===== config.mk =====
export PLATFORM = asap7
export DESIGN_NAME = sprite_rom_arbiter
export DESIGN_NICKNAME = d
export VERILOG_FILES = /design/src/rtl/demoman_pkg.sv /design/src/rtl/rr_arb2.sv /design/src/rtl/sprite_rom_arbiter.sv
export SDC_FILE = /design/constraint.sdc
export NUM_CORES = 1
export LEC_CHECK = 0
export ABC_CLOCK_PERIOD_IN_PS = 295
export BUFFER_PORTS_ARGS = -buffer_cell BUFx3_ASAP7_75t_R
export CAP_MARGIN = 0
export CORE_ASPECT_RATIO = 1.1
export CORE_MARGIN = 1
export CORE_UTILIZATION = 47
export CORNER = TC
export DETAILED_ROUTE_END_ITERATION = 12
export GPL_ROUTABILITY_DRIVEN = 0
export PLACE_DENSITY = 0.9
export RECOVER_POWER = 50
export SKIP_LAST_GASP = 1
export SLEW_MARGIN = 15
export SYNTH_ARGS = -nofsm -noshare
export SYNTH_HDL_FRONTEND = slang
export SYNTH_SLANG_ARGS = --single-unit

===== constraint.sdc =====
# times in ps, capacitances in fF
create_clock -name clk -period 295 [get_ports clk]
set_clock_uncertainty 15 [all_clocks]
set_input_delay 59 -clock clk [delete_from_list [all_inputs] [get_ports clk]]
set_output_delay 59 -clock clk [all_outputs]
set_load 1 [all_outputs]

===== src/rtl/demoman_pkg.sv =====
// Shared types and constants for the sprite ROM path: address/data widths,
// RGB565 field layout and the requester index type.
package demoman_pkg;

    localparam int SPRITE_AW = 16;
    localparam int SPRITE_DW = 16;

    localparam int RGB_R_HI = 15;
    localparam int RGB_R_LO = 11;
    localparam int RGB_G_HI = 10;
    localparam int RGB_G_LO = 5;
    localparam int RGB_B_HI = 4;
    localparam int RGB_B_LO = 0;

    typedef logic req_id_t;

    localparam req_id_t REQ0 = 1'b0;
    localparam req_id_t REQ1 = 1'b1;

    function automatic logic [4:0] rgb565_r(input logic [15:0] px);
        return px[RGB_R_HI:RGB_R_LO];
    endfunction

    function automatic logic [5:0] rgb565_g(input logic [15:0] px);
        return px[RGB_G_HI:RGB_G_LO];
    endfunction

    function automatic logic [4:0] rgb565_b(input logic [15:0] px);
        return px[RGB_B_HI:RGB_B_LO];
    endfunction

endpackage


===== src/rtl/rr_arb2.sv =====
// Two-way round-robin grant unit. Grants are combinational; the last-granted
// pointer is the only state and moves only when a grant is issued.
module rr_arb2
    import demoman_pkg::*;
(
    input  logic clk,
    input  logic rst,
    input  logic req0,
    input  logic req1,
    output logic gnt0,
    output logic gnt1,
    output logic gnt_idx
);

    req_id_t last;

    // On contention the requester that did not win last time is favoured.
    always_comb begin
        gnt0 = 1'b0;
        gnt1 = 1'b0;
        if (req0 && req1) begin
            if (last == REQ1) begin
                gnt0 = 1'b1;
            end else begin
                gnt1 = 1'b1;
            end
        end else begin
            gnt0 = req0;
            gnt1 = req1;
        end
    end

    assign gnt_idx = gnt1;

    always_ff @(posedge clk or posedge rst) begin
        if (rst) begin
            last <= REQ1;
        end else if (gnt0 || gnt1) begin
            last <= gnt1 ? REQ1 : REQ0;
        end
    end

endmodule


===== src/rtl/sprite_rom_arbiter.sv =====
// Shares one synchronous sprite ROM read port between two requesters, tagging
// each read so the returning data is flagged for its owner LAT cycles later.
module sprite_rom_arbiter
    import demoman_pkg::*;
#(
    parameter int AW  = SPRITE_AW,
    parameter int DW  = SPRITE_DW,
    parameter int LAT = 1
) (
    input  logic          clk,
    input  logic          rst,
    input  logic          req0,
    input  logic [AW-1:0] addr0,
    output logic          gnt0,
    output logic          rvalid0,
    output logic [DW-1:0] rdata0,
    input  logic          req1,
    input  logic [AW-1:0] addr1,
    output logic          gnt1,
    output logic          rvalid1,
    output logic [DW-1:0] rdata1,
    output logic          rom_en,
    output logic [AW-1:0] rom_addr,
    input  logic [DW-1:0] rom_data,
    output logic [15:0]   gcnt0,
    output logic [15:0]   gcnt1
);

    function automatic logic [15:0] sat_inc(input logic [15:0] v);
        return (v == 16'hFFFF) ? v : v + 16'd1;
    endfunction

    logic    gnt_idx_raw;
    req_id_t gnt_idx;

    rr_arb2 u_arb (
        .clk     (clk),
        .rst     (rst),
        .req0    (req0),
        .req1    (req1),
        .gnt0    (gnt0),
        .gnt1    (gnt1),
        .gnt_idx (gnt_idx_raw)
    );

    assign gnt_idx  = gnt_idx_raw;
    assign rom_en   = gnt0 | gnt1;
    assign rom_addr = gnt0 ? addr0 : (gnt1 ? addr1 : '0);

    // Stage 0: tag captured alongside the ROM address register
    logic [LAT-1:0] vld_p;
    req_id_t        own_p [LAT];

    always_ff @(posedge clk or posedge rst) begin
        if (rst) begin
            vld_p[0] <= 1'b0;
        end else begin
            vld_p[0] <= rom_en;
        end
    end

    always_ff @(posedge clk) begin
        own_p[0] <= gnt_idx;
    end

    // Stages 1..LAT-1: tag shift matching the ROM read latency
    for (genvar s = 1; s < LAT; s++) begin : g_stage
        always_ff @(posedge clk or posedge rst) begin
            if (rst) begin
                vld_p[s] <= 1'b0;
            end else begin
                vld_p[s] <= vld_p[s-1];
            end
        end

        always_ff @(posedge clk) begin
            own_p[s] <= own_p[s-1];
        end
    end

    assign rvalid0 = vld_p[LAT-1] && (own_p[LAT-1] == REQ0);
    assign rvalid1 = vld_p[LAT-1] && (own_p[LAT-1] == REQ1);
    assign rdata0  = rom_data;
    assign rdata1  = rom_data;

    always_ff @(posedge clk or posedge rst) begin
        if (rst) begin
            gcnt0 <= 16'd0;
            gcnt1 <= 16'd0;
        end else begin
            if (gnt0) begin
                gcnt0 <= sat_inc(gcnt0);
            end
            if (gnt1) begin
                gcnt1 <= sat_inc(gcnt1);
            end
        end
    end

endmodule

-- After elaboration in Yosys (flattened, before gate mapping)
Memories as Yosys holds them, arrays and structs flattened.
Index checks and enable logic that the tools add are counted.
- bits in registers: 34
- memories: 1
- logic and storage cells: 26
- RAM bits: 1
- bits of input ports: 52
- eq/ne operators: 2
- $add $sub $neg: 2
- muxes and demuxes: 7
- reduce and logical (&&, ||, !) cells: 6
- bitwise gates (word level): 4
- memory list (name ; words ; bits a word ; rd ports ; clocked after Yosys merged registers in ; wr ports ; RTL line ; text):
    own_p ; 1 ; 1 ; 1 ; 0 ; 1 ; sprite_rom_arbiter.sv:52 ; req_id_t own_p [LAT];
- operators by type and width (cell ; count):
    16-bit by 1-bit adder with 16-bit output (second input constant) ; 2
    16-bit equality test (second input constant) ; 2
    16-bit 2-to-1 mux ; 2
    1-bit 2-to-1 mux ; 5
    2-bit AND reduction ; 2
    1-bit logical AND ; 3
    1-bit inverter ; 3
    1-bit logical OR ; 1
    1-bit OR ; 1

-- Longest topological paths before layout
Gate-level depths: netlist of the first run.
- depth in word-level cells: 4
- mapped depth: 6

-- Hierarchy
A second synthesis of the first run with hierarchy kept.
- cell total of the unflattened synthesis: 227
- area total of the unflattened synthesis: 31.055 um^2
- by module, submodules not included (module ; area each (um^2) ; times used ; sequential area each (um^2) ; cells an instance):
    sprite_rom_arbiter ; 29.962 ; 1 ; 12.801 ; 218
    rr_arb2 ; 1.094 ; 1 ; 0.379 ; 9

-- Worst setup path after synthesis of the first run
Ideal clock, no wire load.
- path kind: flip-flop to output port
- from: reg u_arb.last
- to: out rom_addr[10]
- data arrival time: 212.5 ps
- stages on the path, launching flop included: 5
- buffers on the path: 1
- setup slack: 8.5 ps
- path through: DFFASRHQNx1 -> OAI21x1 -> INVx1 -> BUFx2 -> AO32x1
- longest elaborated chain between the ends: 4
- elaborated cells between the ends (all ways): 6
- classes of those cells: mux (6)
- RTL lines (item ; RTL line ; text):
    start, declared ; rr_arb2.sv:15 ; req_id_t last;
    start signal, assigned ; rr_arb2.sv:39 ; last <= gnt1 ? REQ1 : REQ0;
    1-bit 2-to-1 mux ; rr_arb2.sv:22 ; if (last == REQ1) begin
    1-bit 2-to-1 mux ; rr_arb2.sv:21 ; if (req0 && req1) begin
    via gnt1 ; sprite_rom_arbiter.sv:19 ; output logic gnt1,
    16-bit 2-to-1 mux (2 in a row) ; sprite_rom_arbiter.sv:48 ; assign rom_addr = gnt0 ? addr0 : (gnt1 ? addr1 : '0);
    end, declared ; sprite_rom_arbiter.sv:23 ; output logic [AW-1:0] rom_addr,
The timed path passes the listed nets, and every way through them passes these cells.

-- Worst setup path after layout of the first run
- from: reg u_arb.last
- to: out rom_addr[6]
- longest elaborated chain between the ends: 4
- elaborated cells between the ends (all ways): 6
- classes of those cells: mux (6)
- RTL lines (item ; RTL line):
    1-bit 2-to-1 mux ; rr_arb2.sv:22
    1-bit 2-to-1 mux ; rr_arb2.sv:21
    16-bit 2-to-1 mux ; sprite_rom_arbiter.sv:48
    16-bit 2-to-1 mux (*) ; sprite_rom_arbiter.sv:48
Mark *: on every way between the ends. The rest lies on a longest branch, timed or not.

==> results of run 1 <==
[per-layer routing]
layer  global-route usage [%]  part of all wire [%]  routed length, µm
M7                          0                     0                  0
M6                     0.1829                     0                  0
M5                      4.387                   8.2                 61
M4                      3.299                    13                 98
M3                      18.02                    48                359
M2                      16.55                    30                222
[flip-flops by register name, indices dropped and copies added (netlist names)]
register    flops
own_p           1
u_arb.last      1
vld_p           1
gcnt1          16
gcnt0          16
[cell type report]
type | instances | area (µm²)
Clock buffer | 8 | 0.9769
Fill cell | 337 | 21.13
Inverter | 39 | 1.720
Multi-Input combinational cell | 120 | 14.30
Sequential cell | 35 | 13.18
Tap cell | 62 | 1.808
Tie cell | 34 | 1.487
Timing Repair Buffer | 122 | 10.94
[critical path, delay by kind of cell, from the launching register on]
| family | cells | cell delay [ps] |
|---|---|---|
| AOI/OAI and AO/OA | 2 | 54 |
| buffers and inverters | 3 | 60 |
| DFF | 1 | 73 |
[repair_timing]
action | 4_1_cts | 5_1_grt
pin swaps | 1 | 4
cloned | 1 | 0
resized for setup | 10 | 3
setup buffers | 4 | 1
setup endpoints to repair | 18 | 18
hold buffers | 0 | 0
[power by group]
part           switching [mW]  total, mW  leakage [nW]  internal (mW)
Clock                  0.0471      0.107          1.26         0.0596
Combinational           0.178      0.397          26.3          0.219
Sequential             0.0347      0.246          6.44          0.211
[cell families after synthesis]
group / Yosys count / share of synthesized area, %
XOR/XNOR: 25 / 13.03
buffers and inverters: 80 / 15.02
other: 1 / 0.1357
AO/OA/AOI/OAI: 30 / 10.81
flip-flops: 35 / 40.90
AND/OR/NAND/NOR: 65 / 20.09
[stage by stage]
step | instances | TNS, ps | total power, mW
3_5_place_dp | 406 | 0 | 0.6390
4_1_cts | 419 | -309.1 | 0.7491
3_3_place_gp | 406 | 0 | 0.6326
6_report | 420 | -301.4 | 0.7494
2_1_floorplan | 269 | 0 | 0.4684
5_1_grt | 420 | -456.6 | 0.7754
[path summary, 6_finish.rpt]
path | to
min in group asynchronous | gcnt0[15]
setup / recovery | rom_addr[6]
max in group asynchronous | u_arb.last
setup reg to reg | gcnt0[11]
hold / removal | vld_p
hold reg to reg | gcnt1[4]
[cell usage in the layout (no fill, tap or decap), types with 8 or more instances in the layout]
| master | count |
|---|---|
| NOR2x1 | 9 |
| XNOR2x1 | 13 |
| AND4x1 | 8 |
| BUFx3 | 115 |
| AO32x1 | 16 |
| DFFASRHQNx1 | 34 |
| OR4x1 | 14 |
| TIEHIx1 | 34 |
| XNOR2x2 | 12 |
| INVx1 | 38 |
==> reports/metrics.cfg, run 1 <==
[sta]
maxSlewHeadroom_pct=53.37
final_hold_viol_count=0
rsz0062_at_grt=yes
fin_crit_ps=315.0
layout_setup_ws_ps=-19.99
fin_hold_ws_ps=15.82
setup_violations=17
fmax_mhz=3175
period_share_pct=106.8
tightest_slew_ps=149.2
finalMaxSlewViolations=0

[final_layout]
drive_above_1_share_pct=44.13
design_area_um2=44.41
n_antenna_cell=0
area_delta_synth_final_pct=37.83
nets=409
final_util_pct=67.76

[job]
maxCapViolCount=0

[synth]
yosysUniqueCellTypes=26
synth_top_area_share_pct=40.00
synth_ff_type=DFFASRHQNx1
yosys.area.top_type=DFFASRHQNx1
yosys_warnings=1
async_flop_share_pct=97.14
ys_top_cells_by_count=BUFx2, INVx1, DFFASRHQNx1
ys_seq_area_share_pct=40.90
synth_cells=236
synthTopCellsByArea=DFFASRHQNx1, BUFx2, XNOR2x1
avgSynthCellArea_um2=0.1365
netlist_area_um2=32.22
yosys_register_bits=35

[floorplanning]
die_w_um=9.894
dieHeight_um=10.68
core.rowCount=31
start_util_pct=49.17
core-area_um2=65.54
ios=137
die-area_um2=105.7

[setup_path]
startpoint=u_arb.last
slowest_delay_ps=73
r2r-start=u_arb.last
rrSetupSlack_ps=11
crit_slowest_cell=DFFASRHQNx1
worst_ep_arrival_time_ps=241
crit_fanout=9
worstPathCellList=OAI21x1, INVx2, BUFx6f, AO32x1, BUFx3
cp.required_ps=221
critPathCaptureType=primary output
rr_worst_depth=6
path_class=reg -> out
critPathLaunchType=flip-flop

[placed_design]
place_ws_ps=7.335
dp_hpwl_um=589.8
dpl_cell_area_um2=42.54
portBuffers=88

[power]
leakage_nw=33.98
peakVddDrop_mv=3.801
p_per_area_nw_per_um2=16870

[cts]
cts_buffers=5
cts.sinks=35
clock_latency_ps=52
cts.clk_slew.worst_paths_ps=34
cts_tree=built
htree_levels=2
root_buffer=BUFx2
clock_path_buffers=2

[global_routing]
grt_pass1_vias=2559
grt_max_degree=35
gr-total-overflow=0
grtUsageTotal_pct=8.631
grt_pass1_wl_um=1166

[drt]
drcViolationCount=0
drt-total-wl_um=743
drtIter0Drc=95
route.vias.total=2650
detail_route.vias_per_cell=6.310
wire_per_inst_um=1.769
drtPass1Iterations=4
antenna_left=0

[min_path]
hp-class=in -> reg
min_from=req1
hold_depth=2

[status]
violations=setup timing
status=complete, but fails checks

Power figures use the tool's default switching activity.
==> inputs of run 2 (changes only) <==
--- a/config.mk
+++ b/config.mk
@@ -8,7 +8,6 @@
 export ABC_CLOCK_PERIOD_IN_PS = 295
 export BUFFER_PORTS_ARGS = -buffer_cell BUFx3_ASAP7_75t_R
 export CAP_MARGIN = 0
-export CORE_ASPECT_RATIO = 1.1
 export CORE_MARGIN = 1
 export CORE_UTILIZATION = 47
 export CORNER = TC
==> reports/metrics.cfg, run 2 (synthesis gave the netlist of run 1 again) <==
[status]
status=complete, but fails checks
violations=setup timing

[floorplanning]
start_util_pct=48.47  ; -0.70 points
core.rowCount=30  ; -3.2%
die-area_um2=105.7  ; about the same
core-area_um2=66.48  ; +1.4%
dieHeight_um=10.28  ; -3.8%
ios=137  ; unchanged
die_w_um=10.28  ; +3.9%

[sta]
fin_hold_ws_ps=18.41  ; +2.587 ps
fmax_mhz=3161  ; -0.43%
rsz0062_at_grt=yes
period_share_pct=107.2  ; +0.46 points
tightest_slew_ps=73.22  ; -75.98 ps
maxSlewHeadroom_pct=77.12  ; +24 points
fin_crit_ps=316.4  ; +1.365 ps
finalMaxSlewViolations=0  ; unchanged
layout_setup_ws_ps=-21.35  ; -1.365 ps
setup_violations=17  ; unchanged
final_hold_viol_count=0  ; unchanged

[power]
p_per_area_nw_per_um2=16020  ; -5.0%
p_int_mw=0.4518  ; -7.6%
pwr-share-comb_pct=56.3  ; +3.3 points
peakVddDrop_mv=3.990  ; +5.0%
p_sw_mw=0.2547  ; -2.1%
clkPwrFrac_pct=8.9  ; -5.3 points
p_total_mw=0.7065  ; -5.7%
leakage_nw=33.25  ; -2.1%
p_sw_share_pct=36.05  ; +1.3 points
power_frac_seq_pct=34.8  ; +2.0 points

[cts]
root_buffer=BUFx2
cts_buffers=5  ; unchanged
clock_path_buffers=2  ; unchanged
cts_tree=built
cts.sinks=35  ; unchanged
clock_latency_ps=51  ; about the same
cts.clk_slew.worst_paths_ps=30  ; -4 ps
htree_levels=2  ; unchanged

[final_layout]
fillers=313  ; -7.1%
drive_above_1_share_pct=44.32  ; +0.19 points
final_cell_mix=BUFx3, INVx1, DFFASRHQNx1, TIEHIx1, AO32x1
multi_input_area_um2=14.23  ; -0.51%
seq_area_um2=13.18  ; unchanged
final_cells=421  ; +0.24%
reg_top3=gcnt0: 16 flops, gcnt1: 16 flops
nets=414  ; +1.2%
n_antenna_cell=0  ; unchanged
area_delta_synth_final_pct=36.83
layout_commonest_cell=BUFx3

[placed_design]
place_ws_ps=8.593  ; +1.258 ps
place_inst=404  ; -0.49%
portBuffers=88  ; unchanged
dp_hpwl_um=592.7  ; +0.49%

[drt]
wire_per_inst_um=1.791  ; +1.2%
detail_route.vias_per_cell=6.466  ; +2.5%
drt-total-wl_um=754  ; +1.5%
drtPass1Iterations=4  ; unchanged
route.vias.total=2722  ; +2.7%
drcViolationCount=0  ; unchanged
antenna_left=0  ; unchanged
drtIter0Drc=60  ; -37%

[setup_path]
cp.required_ps=221  ; about the same
critPathLaunchType=flip-flop
path_class=reg -> out
critPathCaptureType=primary output
r2r-start=gcnt0[2]
startpoint=u_arb.last
worst_ep_arrival_time_ps=242  ; about the same
crit_fanout=4  ; -5

[job]
maxCapViolCount=0  ; unchanged

[global_routing]
grt_pass1_vias=2524  ; -1.4%
grt_max_degree=21  ; -40%
gr-total-overflow=0  ; unchanged
grtUsageTotal_pct=8.624  ; about the same
grt_pass1_wl_um=1187  ; +1.8%

[min_path]
hp-class=in -> async

## run 2: critical path: stages (launching register included)
cell and delay, ps:
DFFASRHQNx1 74, OAI21x1 24, INVx2 18, BUFx3 25, AO32x1 30, BUFx3 19
## run 2: power groups by stage
| stage | clock network [mW] | logic (mW) | registers, mW |
|---|---|---|---|
| floorplan | 0 | 0.195 | 0.273 |
| global placement | 0 | 0.384 | 0.249 |
| detailed placement | 0 | 0.387 | 0.251 |
| CTS | 0.0627 | 0.398 | 0.245 |
| global route | 0.0663 | 0.416 | 0.249 |
| finish | 0.0629 | 0.398 | 0.246 |
## run 2: metal layers
layer	routed length, µm	GRT usage (%)
M3	367	17.35
M2	226	17.16
M5	52	4.011
M7	0	0
M6	0	0.06039
M4	107	3.743
## run 2: repair_timing
item / in CTS / in global routing
resized for setup: 12 / 2
endpoints found under the hold margin: 0 / 7
pin swaps: 17 / 0
hold buffers: 0 / 1
setup endpoints to repair: 18 / 18
gates cloned: 2 / 1
setup buffers: 7 / 0
## run 2: area by class of cell
type,instances,share of cell area (%)
clock buffer,6,0.9921
inverter,39,3.902
multi-input combinational,120,32.28
sequential,35,29.89
tap,60,3.968
tie,34,3.373
timing repair buffer,127,25.60
## run 2: worst paths after layout
kind	cells past startpoint	to	slack, ps
max reg2reg	4	gcnt0[11]	14
max in group asynchronous	4	u_arb.last	156
min reg2reg	1	gcnt1[4]	47
min in group clk	2	vld_p	19
max	5	rom_addr[15]	-21
min	3	gcnt0[13]	18
## run 2: through the flow
| stage | area [µm²] | utilization [%] | setup TNS [ps] |
|---|---|---|---|
| global route | 44.09 | 66.32 | -462.9 |
| finish | 44.09 | 66.32 | -325.0 |
| detailed placement | 42.43 | 63.82 | 0 |
| floorplan | 33.67 | - | 0 |
| global placement | 42.43 | 63.82 | 0 |
| CTS | 43.96 | 66.12 | -217.7 |
==> inputs of run 3 (changes only) <==
--- a/config.mk
+++ b/config.mk
@@ -9,14 +9,16 @@
 export BUFFER_PORTS_ARGS = -buffer_cell BUFx3_ASAP7_75t_R
 export CAP_MARGIN = 0
 export CORE_MARGIN = 1
-export CORE_UTILIZATION = 47
+export CORE_UTILIZATION = 46
 export CORNER = TC
 export DETAILED_ROUTE_END_ITERATION = 12
 export GPL_ROUTABILITY_DRIVEN = 0
 export PLACE_DENSITY = 0.9
 export RECOVER_POWER = 50
 export SKIP_LAST_GASP = 1
-export SLEW_MARGIN = 15
+export SLEW_MARGIN = 20
 export SYNTH_ARGS = -nofsm -noshare
 export SYNTH_HDL_FRONTEND = slang
+export SYNTH_HIERARCHICAL = 1
+export SYNTH_MINIMUM_KEEP_SIZE = 0
 export SYNTH_SLANG_ARGS = --single-unit
==> reports/metrics.cfg, run 3 <==
[placed_design]
dp_hpwl_um=563.1  ; -5.0%
dpl_cell_area_um2=40.88  ; -3.6%
portBuffers=88  ; unchanged
place_ws_ps=5.353  ; -3.240 ps

[drt]
drtPass1Iterations=2  ; -2
wl_m2_um=216  ; -4.4%
detail_route.vias_per_cell=5.944  ; -8.1%
antenna_left=0  ; unchanged
route.vias.total=2425  ; -11%
drt-total-wl_um=692  ; -8.2%
m4_length_um=102  ; -4.7%
drcViolationCount=0  ; unchanged
highest_layer=M6
wl_m3_um=318  ; -13%
wire_per_inst_um=1.696  ; -5.3%
drtIter0Drc=25  ; -58%

[floorplanning]
core-area_um2=66.05  ; -0.66%
ios=137  ; unchanged
die-area_um2=104.4  ; -1.2%
core.rowCount=30  ; unchanged
start_util_pct=47.02  ; -1.4 points
dieHeight_um=10.22  ; -0.61%
die_w_um=10.22  ; -0.61%

[setup_path]
rr_worst_depth=7  ; +3
rrSetupSlack_ps=-8  ; -22 ps
critPathCaptureType=primary output
path_class=reg -> out
critPathLaunchType=flip-flop
worst_ep_arrival_time_ps=255  ; +13 ps
r2r-start=u_arb/last
r2r_end=gcnt1[9]
cp.required_ps=221  ; about the same
crit_fanout=8  ; +4

[cts]
cts.clk_slew.worst_paths_ps=31  ; about the same
root_buffer=BUFx2
clock_path_buffers=2  ; unchanged
htree_levels=2  ; unchanged
cts_tree=built
cts.sinks=35  ; unchanged
cts_buffers=5  ; unchanged
clock_latency_ps=51  ; about the same

[power]
power_frac_seq_pct=36.8  ; +2.0 points
p_int_mw=0.4509  ; -0.19%
peakVddDrop_mv=3.202  ; -20%
clkPwrFrac_pct=12.0  ; +3.1 points
p_sw_mw=0.2327  ; -8.6%
p_sw_share_pct=34.04  ; -2.0 points
leakage_nw=34.46  ; +3.6%
p_per_area_nw_per_um2=15860  ; -1.0%
pwr-share-comb_pct=51.3  ; -5.0 points

[final_layout]
design_area_um2=43.10  ; -2.2%
reg_top3=gcnt0: 16 flops, gcnt1: 16 flops
nets=399  ; -3.6%
n_antenna_cell=0  ; unchanged
final_cell_mix=BUFx3, INVx1, DFFASRHQNx1, TIEHIx1, XNOR2x2
layout_commonest_cell=BUFx3
area_delta_synth_final_pct=38.78
drive_above_1_share_pct=48.56  ; +4.2 points

[synth]
synth_ff_type=DFFASRHQNx1
yosys_register_bits=35  ; unchanged
ys_top_cells_by_count=INVx1, BUFx2, DFFASRHQNx1
synthTopCellsByArea=DFFASRHQNx1, BUFx2, XNOR2x2
yosys.area.top_type=DFFASRHQNx1
ys_seq_area_share_pct=42.44  ; +1.5 points
synth.most_common_cell=INVx1
yosys_warnings=33  ; +32
synth_top_area_share_pct=41.50  ; +1.5 points
netlist_area_um2=31.06  ; -3.6%
yosysUniqueCellTypes=28  ; +7.7%
avgSynthCellArea_um2=0.1368  ; +0.20%
async_flop_share_pct=97.14  ; unchanged
synth_cells=227  ; -3.8%

[status]
violations=setup timing
status=complete, but fails checks

[sta]
fmax_mhz=3040  ; -3.8%
layout_setup_ws_ps=-33.93  ; -12.57 ps
setup_violations=23  ; +6
rsz0062_at_grt=yes
period_share_pct=111.5  ; +4.3 points
finalMaxSlewViolations=0  ; unchanged
fin_crit_ps=328.9  ; +12.57 ps
tightest_slew_ps=77.98  ; +4.759 ps
final_hold_viol_count=0  ; unchanged
maxSlewHeadroom_pct=75.63  ; -1.5 points

[min_path]
min_from=req0
hold_end=u_arb/last
hold_depth=3
hp-class=in -> reg

[global_routing]
grt_max_degree=21  ; unchanged
grt_pass1_vias=2410  ; -4.5%
grtUsageTotal_pct=8.227  ; -0.40 points
gr-total-overflow=0  ; unchanged
grt_pass1_wl_um=1081  ; -8.9%

[job]
maxCapViolCount=0  ; unchanged

-- run 3: cell types whose count changed in the layout (fill, tap and decap cells not counted), moves of 4 or more --
cell,delta
AO22x1,+9
BUFx3,-11
AO32x1,-16
OR2x2,-4
OR5x1,-4
OR4x1,-5
XNOR2x2,+4
XNOR2x1,-8
AO22x2,+6
OA21x2,+4
OR3x1,+4
-- run 3: power by group through the flow --
stage / Clock (mW) / Combinational (mW) / Sequential, mW
6_report: 0.0820 / 0.350 / 0.251
4_1_cts: 0.0829 / 0.347 / 0.252
2_1_floorplan: 0 / 0.184 / 0.266
3_3_place_gp: 0 / 0.335 / 0.255
5_1_grt: 0.0877 / 0.368 / 0.255
3_5_place_dp: 0 / 0.340 / 0.257
-- run 3: cell type report --
class	count	area, µm²
well taps	60	1.750
flip-flops and latches	35	13.18
multi-input cells	114	13.62
repair buffers	117	10.56
fillers	336	22.95
clock buffers	8	0.7144
inverters	40	1.793
tie cells	34	1.487
-- run 3: worst max path at each step --
stage,startpoint,end
after floorplan,u_arb/last,gcnt1[9]
after global placement,u_arb/last,rom_addr[12]
after detailed placement,u_arb/last,rom_addr[0]
after CTS,u_arb/last,rom_addr[0]
after global routing,u_arb/last,rom_addr[9]
final,u_arb/last,rom_addr[9]
-- run 3: through the flow --
step / cells / TNS, ps / power [mW] / hold WS (ps) / util (%)
after floorplan: 259 / 0 / 0.4498 / 24.95 / -
after global placement: 389 / 0 / 0.5902 / 43.20 / 61.90
after detailed placement: 389 / 0 / 0.5970 / 43.47 / 61.90
after CTS: 404 / -632.7 / 0.6818 / 13.28 / 64.15
after global routing: 408 / -793.9 / 0.7105 / 11.36 / 65.25
final: 408 / -583.4 / 0.6837 / 15.07 / 65.25
-- run 3: timing repair --
| action | 4_1_cts | 5_1_grt |
|---|---|---|
| gates resized for setup | 8 | 9 |
| setup buffers | 3 | 3 |
| pin swaps | 10 | 8 |
| cloned | 1 | 1 |
| endpoints found under the setup margin | 19 | 26 |
| hold buffers | 3 | 0 |
| endpoints found under the hold margin | 2 | 0 |
-- run 3: worst max-delay path: stages, from the launching register on --
cell and delay (ps):
DFFASRHQNx1 74, BUFx3 27, OA21x2 30, AND2x4 27, AO22x1 27, BUFx3 18
-- run 3: cell families (layout without fill, tap and decap cells) --
group           after synthesis  count (layout)  share of synthesized area (%)
buf+inv                      77             165                          14.37
simple gates                 60              61                          19.44
flops                        35              35                          42.44
compound gates               32              32                          12.39
xor+xnor                     21              21                          11.08
other cells                   2              34                         0.2817
-- run 3: per-layer routing --
| layer | up-vias | track usage (%) |
|---|---|---|
| M7 | - | 0 |
| M6 | 0 | 0.2584 |
| M5 | 12 | 4.379 |
| M4 | 80 | 3.405 |
| M3 | 168 | 16.57 |
| M2 | 1247 | 15.95 |
| M1 | 918 | - |
